### src/rtl/dac_output_tx.sv
// Serial transmitter that clips a signed PI output to a DAC code and sends it as a
// 16-bit SPI mode-0 frame. The DAC latch strobe (ldac_n) is pulsed after the frame.
module dac_output_tx #(
    parameter int         CLK_DIV   = 4,
    parameter int         DATA_MAX  = 181,
    parameter logic [3:0] CTRL_BITS = 4'b0011
) (
    input  logic        clk,
    input  logic        reset,
    input  logic [15:0] u_in,
    input  logic        load,
    output logic        busy,
    output logic        done,
    output logic        dac_cs_n,
    output logic        dac_sclk,
    output logic        dac_mosi,
    output logic        dac_ldac_n
);

    typedef enum logic [2:0] {IDLE, SETUP, SHIFT, HOLD, LATCH} state_t;

    localparam logic [7:0]         CNT_INIT = 8'(CLK_DIV - 1);
    localparam logic signed [15:0] CLIP_MAX = 16'(DATA_MAX);

    state_t      r_state;
    logic [7:0]  r_cnt;
    logic [3:0]  r_bit;
    logic [15:0] r_shift;
    logic        r_capt;
    logic [11:0] w_code;

    // Signed clip of the incoming control value into the DAC code range.
    always_comb begin
        w_code = u_in[11:0];
        if ($signed(u_in) < 16'sd0) begin
            w_code = 12'd0;
        end else if ($signed(u_in) > CLIP_MAX) begin
            w_code = CLIP_MAX[11:0];
        end
    end

    // A load is captured in IDLE, and the frame begins on the following edge;
    // r_capt marks that capture cycle so further loads are ignored.
    always_ff @(posedge clk or posedge reset) begin
        if (reset) begin
            r_state    <= IDLE;
            r_cnt      <= 8'd0;
            r_bit      <= 4'd0;
            r_shift    <= 16'd0;
            r_capt     <= 1'b0;
            busy       <= 1'b0;
            done       <= 1'b0;
            dac_cs_n   <= 1'b1;
            dac_sclk   <= 1'b0;
            dac_mosi   <= 1'b0;
            dac_ldac_n <= 1'b1;
        end else begin
            done <= 1'b0;
            case (r_state)
                IDLE: begin
                    if (r_capt) begin
                        r_capt   <= 1'b0;
                        r_state  <= SETUP;
                        r_cnt    <= CNT_INIT;
                        busy     <= 1'b1;
                        dac_cs_n <= 1'b0;
                        dac_mosi <= r_shift[15];
                    end else if (load) begin
                        r_capt  <= 1'b1;
                        r_shift <= {CTRL_BITS, w_code};
                    end
                end
                SETUP: begin
                    if (r_cnt == 8'd0) begin
                        r_state <= SHIFT;
                        r_cnt   <= CNT_INIT;
                        r_bit   <= 4'd15;
                    end else begin
                        r_cnt <= r_cnt - 8'd1;
                    end
                end
                // Each bit is a low phase then a high phase; data advances on the falling edge.
                SHIFT: begin
                    if (r_cnt != 8'd0) begin
                        r_cnt <= r_cnt - 8'd1;
                    end else begin
                        r_cnt <= CNT_INIT;
                        if (!dac_sclk) begin
                            dac_sclk <= 1'b1;
                        end else begin
                            dac_sclk <= 1'b0;
                            if (r_bit == 4'd0) begin
                                r_state <= HOLD;
                            end else begin
                                r_bit    <= r_bit - 4'd1;
                                r_shift  <= {r_shift[14:0], 1'b0};
                                dac_mosi <= r_shift[14];
                            end
                        end
                    end
                end
                HOLD: begin
                    if (r_cnt == 8'd0) begin
                        r_state    <= LATCH;
                        r_cnt      <= CNT_INIT;
                        dac_cs_n   <= 1'b1;
                        dac_ldac_n <= 1'b0;
                    end else begin
                        r_cnt <= r_cnt - 8'd1;
                    end
                end
                LATCH: begin
                    if (r_cnt == 8'd0) begin
                        r_state    <= IDLE;
                        dac_ldac_n <= 1'b1;
                        done       <= 1'b1;
                        busy       <= 1'b0;
                    end else begin
                        r_cnt <= r_cnt - 8'd1;
                    end
                end
                default: r_state <= IDLE;
            endcase
        end
    end

endmodule
### config.mk
export PLATFORM = asap7
export DESIGN_NAME = dac_output_tx
export DESIGN_NICKNAME = d
export VERILOG_FILES = /design/src/rtl/dac_output_tx.sv
export SDC_FILE = /design/constraint.sdc
export NUM_CORES = 1
export LEC_CHECK = 0
export BUFFER_PORTS_ARGS = -buffer_cell BUFx2_ASAP7_75t_R
export CORE_ASPECT_RATIO = 1.5
export CORE_UTILIZATION = 53
export CORNER = TC
export DETAILED_ROUTE_END_ITERATION = 7
export PLACE_DENSITY = 0.77
export SETUP_SLACK_MARGIN = 20.0
export SLEW_MARGIN = 30
export SYNTH_ARGS = -nofsm -noshare
export SYNTH_HDL_FRONTEND = slang
export SYNTH_SLANG_ARGS = --single-unit
### constraint.sdc
# times in ps, capacitances in fF
create_clock -name clk -period 260 [get_ports clk]
set_input_delay 26 -clock clk [delete_from_list [all_inputs] [get_ports clk]]
set_output_delay 26 -clock clk [all_outputs]
set_load 1 [all_outputs]
# Word level (Yosys, flattened, before mapping)
# Index checks and enable logic that the tools add are counted.
[totals]
regBits = 38
word_cells = 94
inputBits = 19
[op_classes]
n_mux = 43
reduce_logical = 20
eq_ne = 15
add_sub_neg = 2
bitwise = 1
n_lt_le_gt_ge = 2
[op_table]
columns = ["cell", "count"]
rows = [
  ["2-to-1 mux 16 bit", 5],
  ["2-to-1 mux 8 bit", 4],
  ["one-hot mux 16 bit (2 select lines)", 1],
  ["one-hot mux 8 bit (4 select lines)", 1],
  ["2-to-1 mux 12 bit", 2],
  ["inequality test 2 bit, second input constant", 11],
  ["2-to-1 mux 3 bit", 7],
  ["greater-than comparator 16 x 9 -> 1 bit, second input constant", 1],
  ["less-than comparator 16 x 1 -> 1 bit, second input constant", 1],
  ["2-to-1 mux 4 bit", 4],
  ["one-hot mux 3 bit (5 select lines)", 1],
  ["2-to-1 mux 1 bit", 13],
  ["AND reduction 3 bit", 4],
  ["AND reduction 5 bit", 2],
  ["nonzero test 2 bit", 5],
  ["logical NOT 8 bit", 1],
  ["one-hot mux 1 bit (2 select lines)", 4],
  ["one-hot mux 4 bit (2 select lines)", 1],
  ["nonzero test 8 bit", 1],
  ["subtractor 8 x 1 -> 8 bit, second input constant", 1],
  ["AND reduction 7 bit", 1],
  ["== test 3 x 2 -> 1 bit, second input constant", 2],
  ["AND reduction 6 bit", 1],
  ["logical NOT 4 bit", 1],
  ["8 further kinds", 8],
]

# Longest topological paths before layout
# Gate-level depths: netlist of the first run.
[logic_depth]
word_depth = 6
ltp_mapped = 7

# Worst setup path before layout of the first run
# No wires, ideal clock.
[synth_timing]
kind = "reg-to-reg"
start = "reg r_cnt[1]"
end = "reg r_cnt[5]"
path_slack_ps = -24.4
synth_period_minus_slack_ps = 284.4
path_stages_with_launch = 7
required_ps = 234.0
t_arrival_ps = 258.3
path_cell_list = "DFFASRHQNx1 AND5x2 AOI211x1 AO21x1 BUFx6f OA211x2 AOI21x1"
[synth_between]
elab_chain_cells = 3
[synth_lines]
columns = ["item", "line_no", "rtl"]
rows = [
  ["start: declaration", "26", "logic [7:0] r_cnt;"],
  ["start signal: assignment", "79", "r_cnt <= r_cnt - 8'd1;"],
  ["start signal: assignment", "85", "r_cnt <= r_cnt - 8'd1;"],
  ["start signal: assignment", "109", "r_cnt <= r_cnt - 8'd1;"],
  ["subtractor 8 x 1 -> 8 bit, or another cell as far along", "n/a", ""],
  ["2-to-1 mux 8 bit, or another cell as far along", "84", "if (r_cnt != 8'd0) begin"],
  ["one-hot mux 8 bit (4 select lines) / AND reduction 3 bit (equally long branches)", "n/a", ""],
]
# Several ways; a longest one is shown, not always the timed one. The select of a mux whose other input is x is not followed.
# A chain may end at the register's enable or synchronous reset.

# Worst setup path in the final report of the first run
[layout_timing]
start = "reg r_cnt[4]"
end = "reg r_shift[15]"
[layout_between]
elab_chain_cells = 3
[layout_lines]
columns = ["item", "line_no", "rtl"]
rows = [
  ["nonzero test 8 bit", "84", ""],
  ["inequality test 2 bit (no source line)", "n/a", ""],
  ["AND reduction 6 bit (no source line)", "n/a", ""],
  ["end signal: assignment", "70", "r_shift <= {CTRL_BITS, w_code};"],
  ["end signal: assignment", "96", "r_shift <= {r_shift[14:0], 1'b0};"],
  ["end: declaration", "28", "logic [15:0] r_shift;"],
]
# Every way passes these cells.

==> flow_summary.ini, run 1 <==
[drt]
routedWlPerCell_um = 1.694
wl_m3_um = 418
m2_length_um = 222
route.detailed.drc = 0
drtPass1Iterations = 2
wl_m4_um = 50
totalWireLength_um = 715
ant_nets = 0
vias = 2638
drtIter0Drc = 65
viasPerCell = 6.251

[final_layout]
utilization = 0.7529
antenna_cells = 0
layoutNonFillerInstCount = 422
area_delta_synth_final_pct = 39.69
drive_gt1_frac = 0.4233
fin_nets = 370
postLayoutCellArea_um2 = 44.95

[setup_path]
worstSetupPathType = reg -> reg
start_kind = flop
r2r_start = r_cnt[4]
startpoint = r_cnt[4]
required_ps = 293
endpoint_kind = flop
worstPathArrival_ps = 290
cp_max_fo = 11

[synthesis]
ys_seq_area_frac = 0.4477
syn_area_per_cell_um2 = 0.1424
yosysWarnings = 1
synth.cell_area_um2 = 32.18
synth.largest_area_cell = DFFASRHQNx1
synthDistinctLibCells = 36
synth-seq-cells = 38
synthesis.instances = 226
synth_area_leaders = DFFASRHQNx1, OA21x2, AO21x1
synth_top_area_frac = 0.4477

[place]
place_hpwl_um = 518.4
place.gp.congestion = 0.5422
place_area_um2 = 40.14
dpl_worst_slack_ps = -1.208
placed_cells = 382
port_buffers = 24

[timing]
setup_violations = 0
worstMarginPinSlew_ps = 125.2
hold_viol = 0
fin_crit_ps = 256.6
slew_viol_final = 0
rsz0062_at_grt = true
relSlewSlack = 0.6087
period_share = 0.9868
timing.fmax_ghz = 3.898
setup_slack_ps = 3.432
fin_skew_ps = 7.280
fin_setup_tns_ps = 0

[clocking]
clk_pin_slew_ps = 35
clock-root-buffer = BUFx2
numClockSinks = 38
cts_tree = done
clock_path_buffers = 2
htree_levels = 2
clk_latency_ps = 55
cts_buffers = 5

[floorplan]
pin_count = 25
rows = 35
die_area_um2 = 96.52
die_h_um = 11.54
core_um2 = 59.71
die_x_um = 8.362
start_util = 0.5389

[pwr]
p_per_area_mw_per_mm2 = 19980
leakage_uw = 0.03860
ir_worst_vdd_uv = 5018

[grt]
grt_pass1_wl_um = 1123
grt-ovfl-total = 0
grt_pass1_vias = 2498
grt_use_total = 0.09050
grt_max_degree = 26

[outcome]
status = complete, no violations

[min_path]
hold_class = in -> async

[run]
maxCapViolCount = 0
==> cell usage in the layout (no fill, tap or decap), types with 9 or more instances in the layout <==
cell type    netlist  layout
AOI21x1           10      10
INVx1             28      27
OAI21x1           13      13
OA21x2            20      20
AO21x1            18      16
NOR2x1             9       9
OR4x1             14      14
TIEHIx1            1      38
BUFx2              4      31
BUFx6f             1      14
DFFASRHQNx1       38      38
BUFx3              2      49
==> layout make-up <==
cell class                      count  area [um^2]
Multi-Input combinational cell    150        16.55
Fill cell                         293        14.76
Sequential cell                    38        14.41
Timing Repair Buffer               90        8.340
Tap cell                           70        2.041
Tie cell                           38        1.662
Inverter                           28        1.268
Clock buffer                        6       0.5395
Clock inverter                      2       0.1458
==> cells by family after synthesis <==
| kind of cell | Yosys count | synth area share |
|---|---|---|
| other | 1 | 0.001359 |
| buffers and inverters | 37 | 0.06389 |
| DFF | 38 | 0.4477 |
| xor gates and xnor gates | 2 | 0.009968 |
| AOI/OAI and AO/OA | 73 | 0.2460 |
| and+or+nand+nor | 75 | 0.2311 |
==> per-stage QoR <==
stage | power [uW] | hold WS, ps
finish | 898.1 | 11.41
global route | 926.2 | 10.71
CTS | 844.8 | 0.5596
detailed placement | 709.0 | 56.55
global placement | 703.5 | 56.27
floorplan | 604.8 | 44.95
==> per-layer routing <==
metal	part of all wire	global-route usage	vias to the layer above
M4	0.070	0.02466	22
M5	0.032	0.02437	0
M6	0	0	0
M3	0.58	0.2186	138
M1	-	-	1018
M7	0	0	-
M2	0.31	0.1667	1460
==> synthesized netlist by cell type (all sizes together) <==
master / number
AND4: 8
INV: 28
DFFASRHQN: 38
OA22: 1
AOI22: 1
AND3: 8
NOR2: 9
NAND2: 13
NAND3: 1
AND2: 9
OR5: 3
AOI21: 10
XOR2: 1
AND5: 3
AOI211: 1
OR3: 7
OA211: 4
AO32: 2
TIEHI: 1
AO221: 2
BUF: 9
OR4: 14
XNOR2: 1
AO21: 18
OAI22: 1
OA21: 20
OAI21: 13
==> repair_timing <==
| item | in CTS | in global routing |
|---|---|---|
| pin swaps | 10 | 22 |
| setup buffers | 19 | 11 |
| endpoints found under the hold margin | 11 | 1 |
| hold buffers | 1 | 1 |
| gates resized for setup | 8 | 16 |
| setup endpoints to repair | 34 | 32 |
==> critical path, stage by stage (launching register included) <==
cell and delay, ps:
DFFASRHQNx1 69, BUFx3 23, AND4x1 34, NAND2x2 14, OA21x2 40, OR4x1 45
OAI21x1 10
==> where the power goes <==
group	leakage, uW	switching, uW	total (uW)	internal, uW
clock	0.000733	59.7	95.3	35.7
combinational	0.0314	239	510	271
sequential	0.00646	48.7	292	244
total	0.0386	347	898	551
==> flip-flops by register name, summed over array words and instances (netlist names) <==
| signal | count |
|---|---|
| dac_ldac_n | 1 |
| dac_sclk | 1 |
| dac_cs_n | 1 |
| r_state | 3 |
| r_shift | 16 |
| r_capt | 1 |
| r_cnt | 8 |
| busy | 1 |
| done | 1 |
| dac_mosi | 1 |
| r_bit | 4 |
==> worst paths after layout <==
kind	depth (start not counted)	slack (ps)	end
min in group clk	4	12	r_shift[3]
min reg2reg	1	55	r_shift[9]
max in group asynchronous	4	161	r_bit[1]
max	6	3	r_shift[15]
max reg2reg	6	3	r_shift[15]
min	3	11	r_shift[11]
Power figures use the tool's default switching activity.
==> run 2: changes to the inputs <==
- HOLD_SLACK_MARGIN: not set -> 2.0
- PLACE_DENSITY: 0.77 -> not set
- PLACE_DENSITY_LB_ADDON: not set -> 0.2
==> run 2 against run 1 <==
  * Critical path depth decreased by 1
  * Via count decreased by 5.0%
  * Fmax increased by 0.66%
  * Worst setup slack improved by 1.7 ps
  * Design area decreased by 4.8%
  * Critical path type unchanged
  * Critical endpoint is now r_cnt[5]
  * Largest cell class unchanged
==> flow_summary.ini, run 2 (synthesized netlist as in run 1, its figures left out) <==
[drt]
totalWireLength_um = 656
drtIter0Drc = 57
m2_length_um = 198
routedWlPerCell_um = 1.624
drtPass1Iterations = 4
ant_nets = 0
wl_m4_um = 52
route.detailed.drc = 0
vias = 2506
viasPerCell = 6.203
highest_layer = M5
wl_m3_um = 394

[final_layout]
area_delta_synth_final_pct = 32.94
fill_cells = 305
final_cell_mix = DFFASRHQNx1, TIEHIx1, BUFx3, BUFx2, INVx1
drive_gt1_frac = 0.3802
regMostFlops = r_shift
largest_reg_flops = 16
top_regs = r_shift: 16 flops, r_cnt: 8 flops, r_bit: 4 flops
utilization = 0.7165
fin_nets = 353
antenna_cells = 0
postLayoutCellArea_um2 = 42.78

[setup_path]
worstSetupPathType = reg -> reg
r2r_start = r_cnt[1]
path_cells = AND5x2 > AOI211x1 > AO21x2 > OA211x2 > AOI21x1
worstRegToRegCells = 5
critPathSlowestCell = DFFASRHQNx1
critPathMaxStageDelay_ps = 73
worstPathArrival_ps = 291
required_ps = 296
cp_max_fo = 4
endpoint_kind = flop
r2r_end = r_cnt[5]
ff2ff_setup_slack_ps = 5
start_kind = flop

[place]
place_hpwl_um = 511.8
place.gp.congestion = 0.5479
port_buffers = 24
place_area_um2 = 40.28

[clocking]
numClockSinks = 38
clk_latency_ps = 53
cts_buffers = 5
htree_levels = 2
clk_pin_slew_ps = 37
clock-root-buffer = BUFx2
clock_path_buffers = 2
cts_tree = done

[timing]
rsz0062_at_grt = true
fin_skew_ps = 6.299
hold_viol = 0
setup_violations = 0
fin_hold_ws_ps = 5.171
fin_setup_tns_ps = 0
slew_viol_final = 0
fin_crit_ps = 254.9
timing.fmax_ghz = 3.924
worstMarginPinSlew_ps = 101.8
period_share = 0.9803
relSlewSlack = 0.6818

[grt]
grt_max_degree = 30
grt_use_total = 0.08789
grt_pass1_vias = 2451
grt_pass1_wl_um = 1089
grt-ovfl-total = 0

[pwr]
p_per_area_mw_per_mm2 = 19430
p_total_uw = 831.2
ir_worst_vdd_uv = 4677
leakage_uw = 0.03479

[floorplan]
die_h_um = 11.54
pin_count = 25
start_util = 0.5389
die_x_um = 8.362
core_um2 = 59.71
rows = 35
die_area_um2 = 96.52

[outcome]
status = complete, no violations

[min_path]
hold_class = in -> async

[run]
maxCapViolCount = 0
-- run 2: worst max path at each step --
stage / from / end
global placement: r_cnt[2] / r_cnt[3]
floorplan: r_cnt[1] / r_cnt[5]
finish: r_cnt[1] / r_cnt[5]
detailed placement: r_cnt[2] / r_cnt[3]
global route: r_cnt[0] / r_shift[0]
CTS: r_cnt[2] / r_shift[0]
-- run 2: final cells by class --
| cell class | count | area (um^2) | share of cell area |
|---|---|---|---|
| well taps | 70 | 2.041 | 0.04772 |
| tie cells | 38 | 1.662 | 0.03885 |
| clock inverters | 1 | 0.07290 | 0.001704 |
| multi-input cells | 150 | 16.29 | 0.3807 |
| clock buffers | 6 | 0.5395 | 0.01261 |
| inverters | 28 | 1.239 | 0.02897 |
| flip-flops and latches | 38 | 14.41 | 0.3367 |
| repair buffers | 73 | 6.532 | 0.1527 |
-- run 2: metrics by stage --
| step | worst slack (ps) | cells |
|---|---|---|
| after detailed placement | 5.744 | 383 |
| final | 5.125 | 404 |
| after global routing | -0.3232 | 404 |
| after floorplan | -16.67 | 263 |
| after global placement | 6.957 | 383 |
| after CTS | 5.138 | 398 |
-- run 2: per-layer routing --
metal	vias up	GRT usage
M2	1394	0.1605
M4	11	0.02730
M6	0	0
M7	-	0
M5	0	0.01828
M1	982	-
M3	119	0.2151
-- run 2: where the power goes --
group          internal [uW]  switching, uW  leakage, uW
logic                    229            221       0.0277
registers                244           46.5      0.00646
clock network           34.2           55.9     0.000657
total                    507            324       0.0348
-- run 2: timing repair --
action / 4_1_cts / 5_1_grt
pin swaps: 6 / 13
hold endpoints to repair: 8 / 1
setup buffers: 7 / 5
hold buffers: 1 / 1
gates resized for setup: 5 / 7
setup endpoints to repair: 25 / 31
-- run 2: worst max-delay path, delay by kind of cell, from the launching register on --
family | cells | cell delay [ps]
flops | 1 | 73
compound gates | 4 | 112
simple gates | 1 | 50
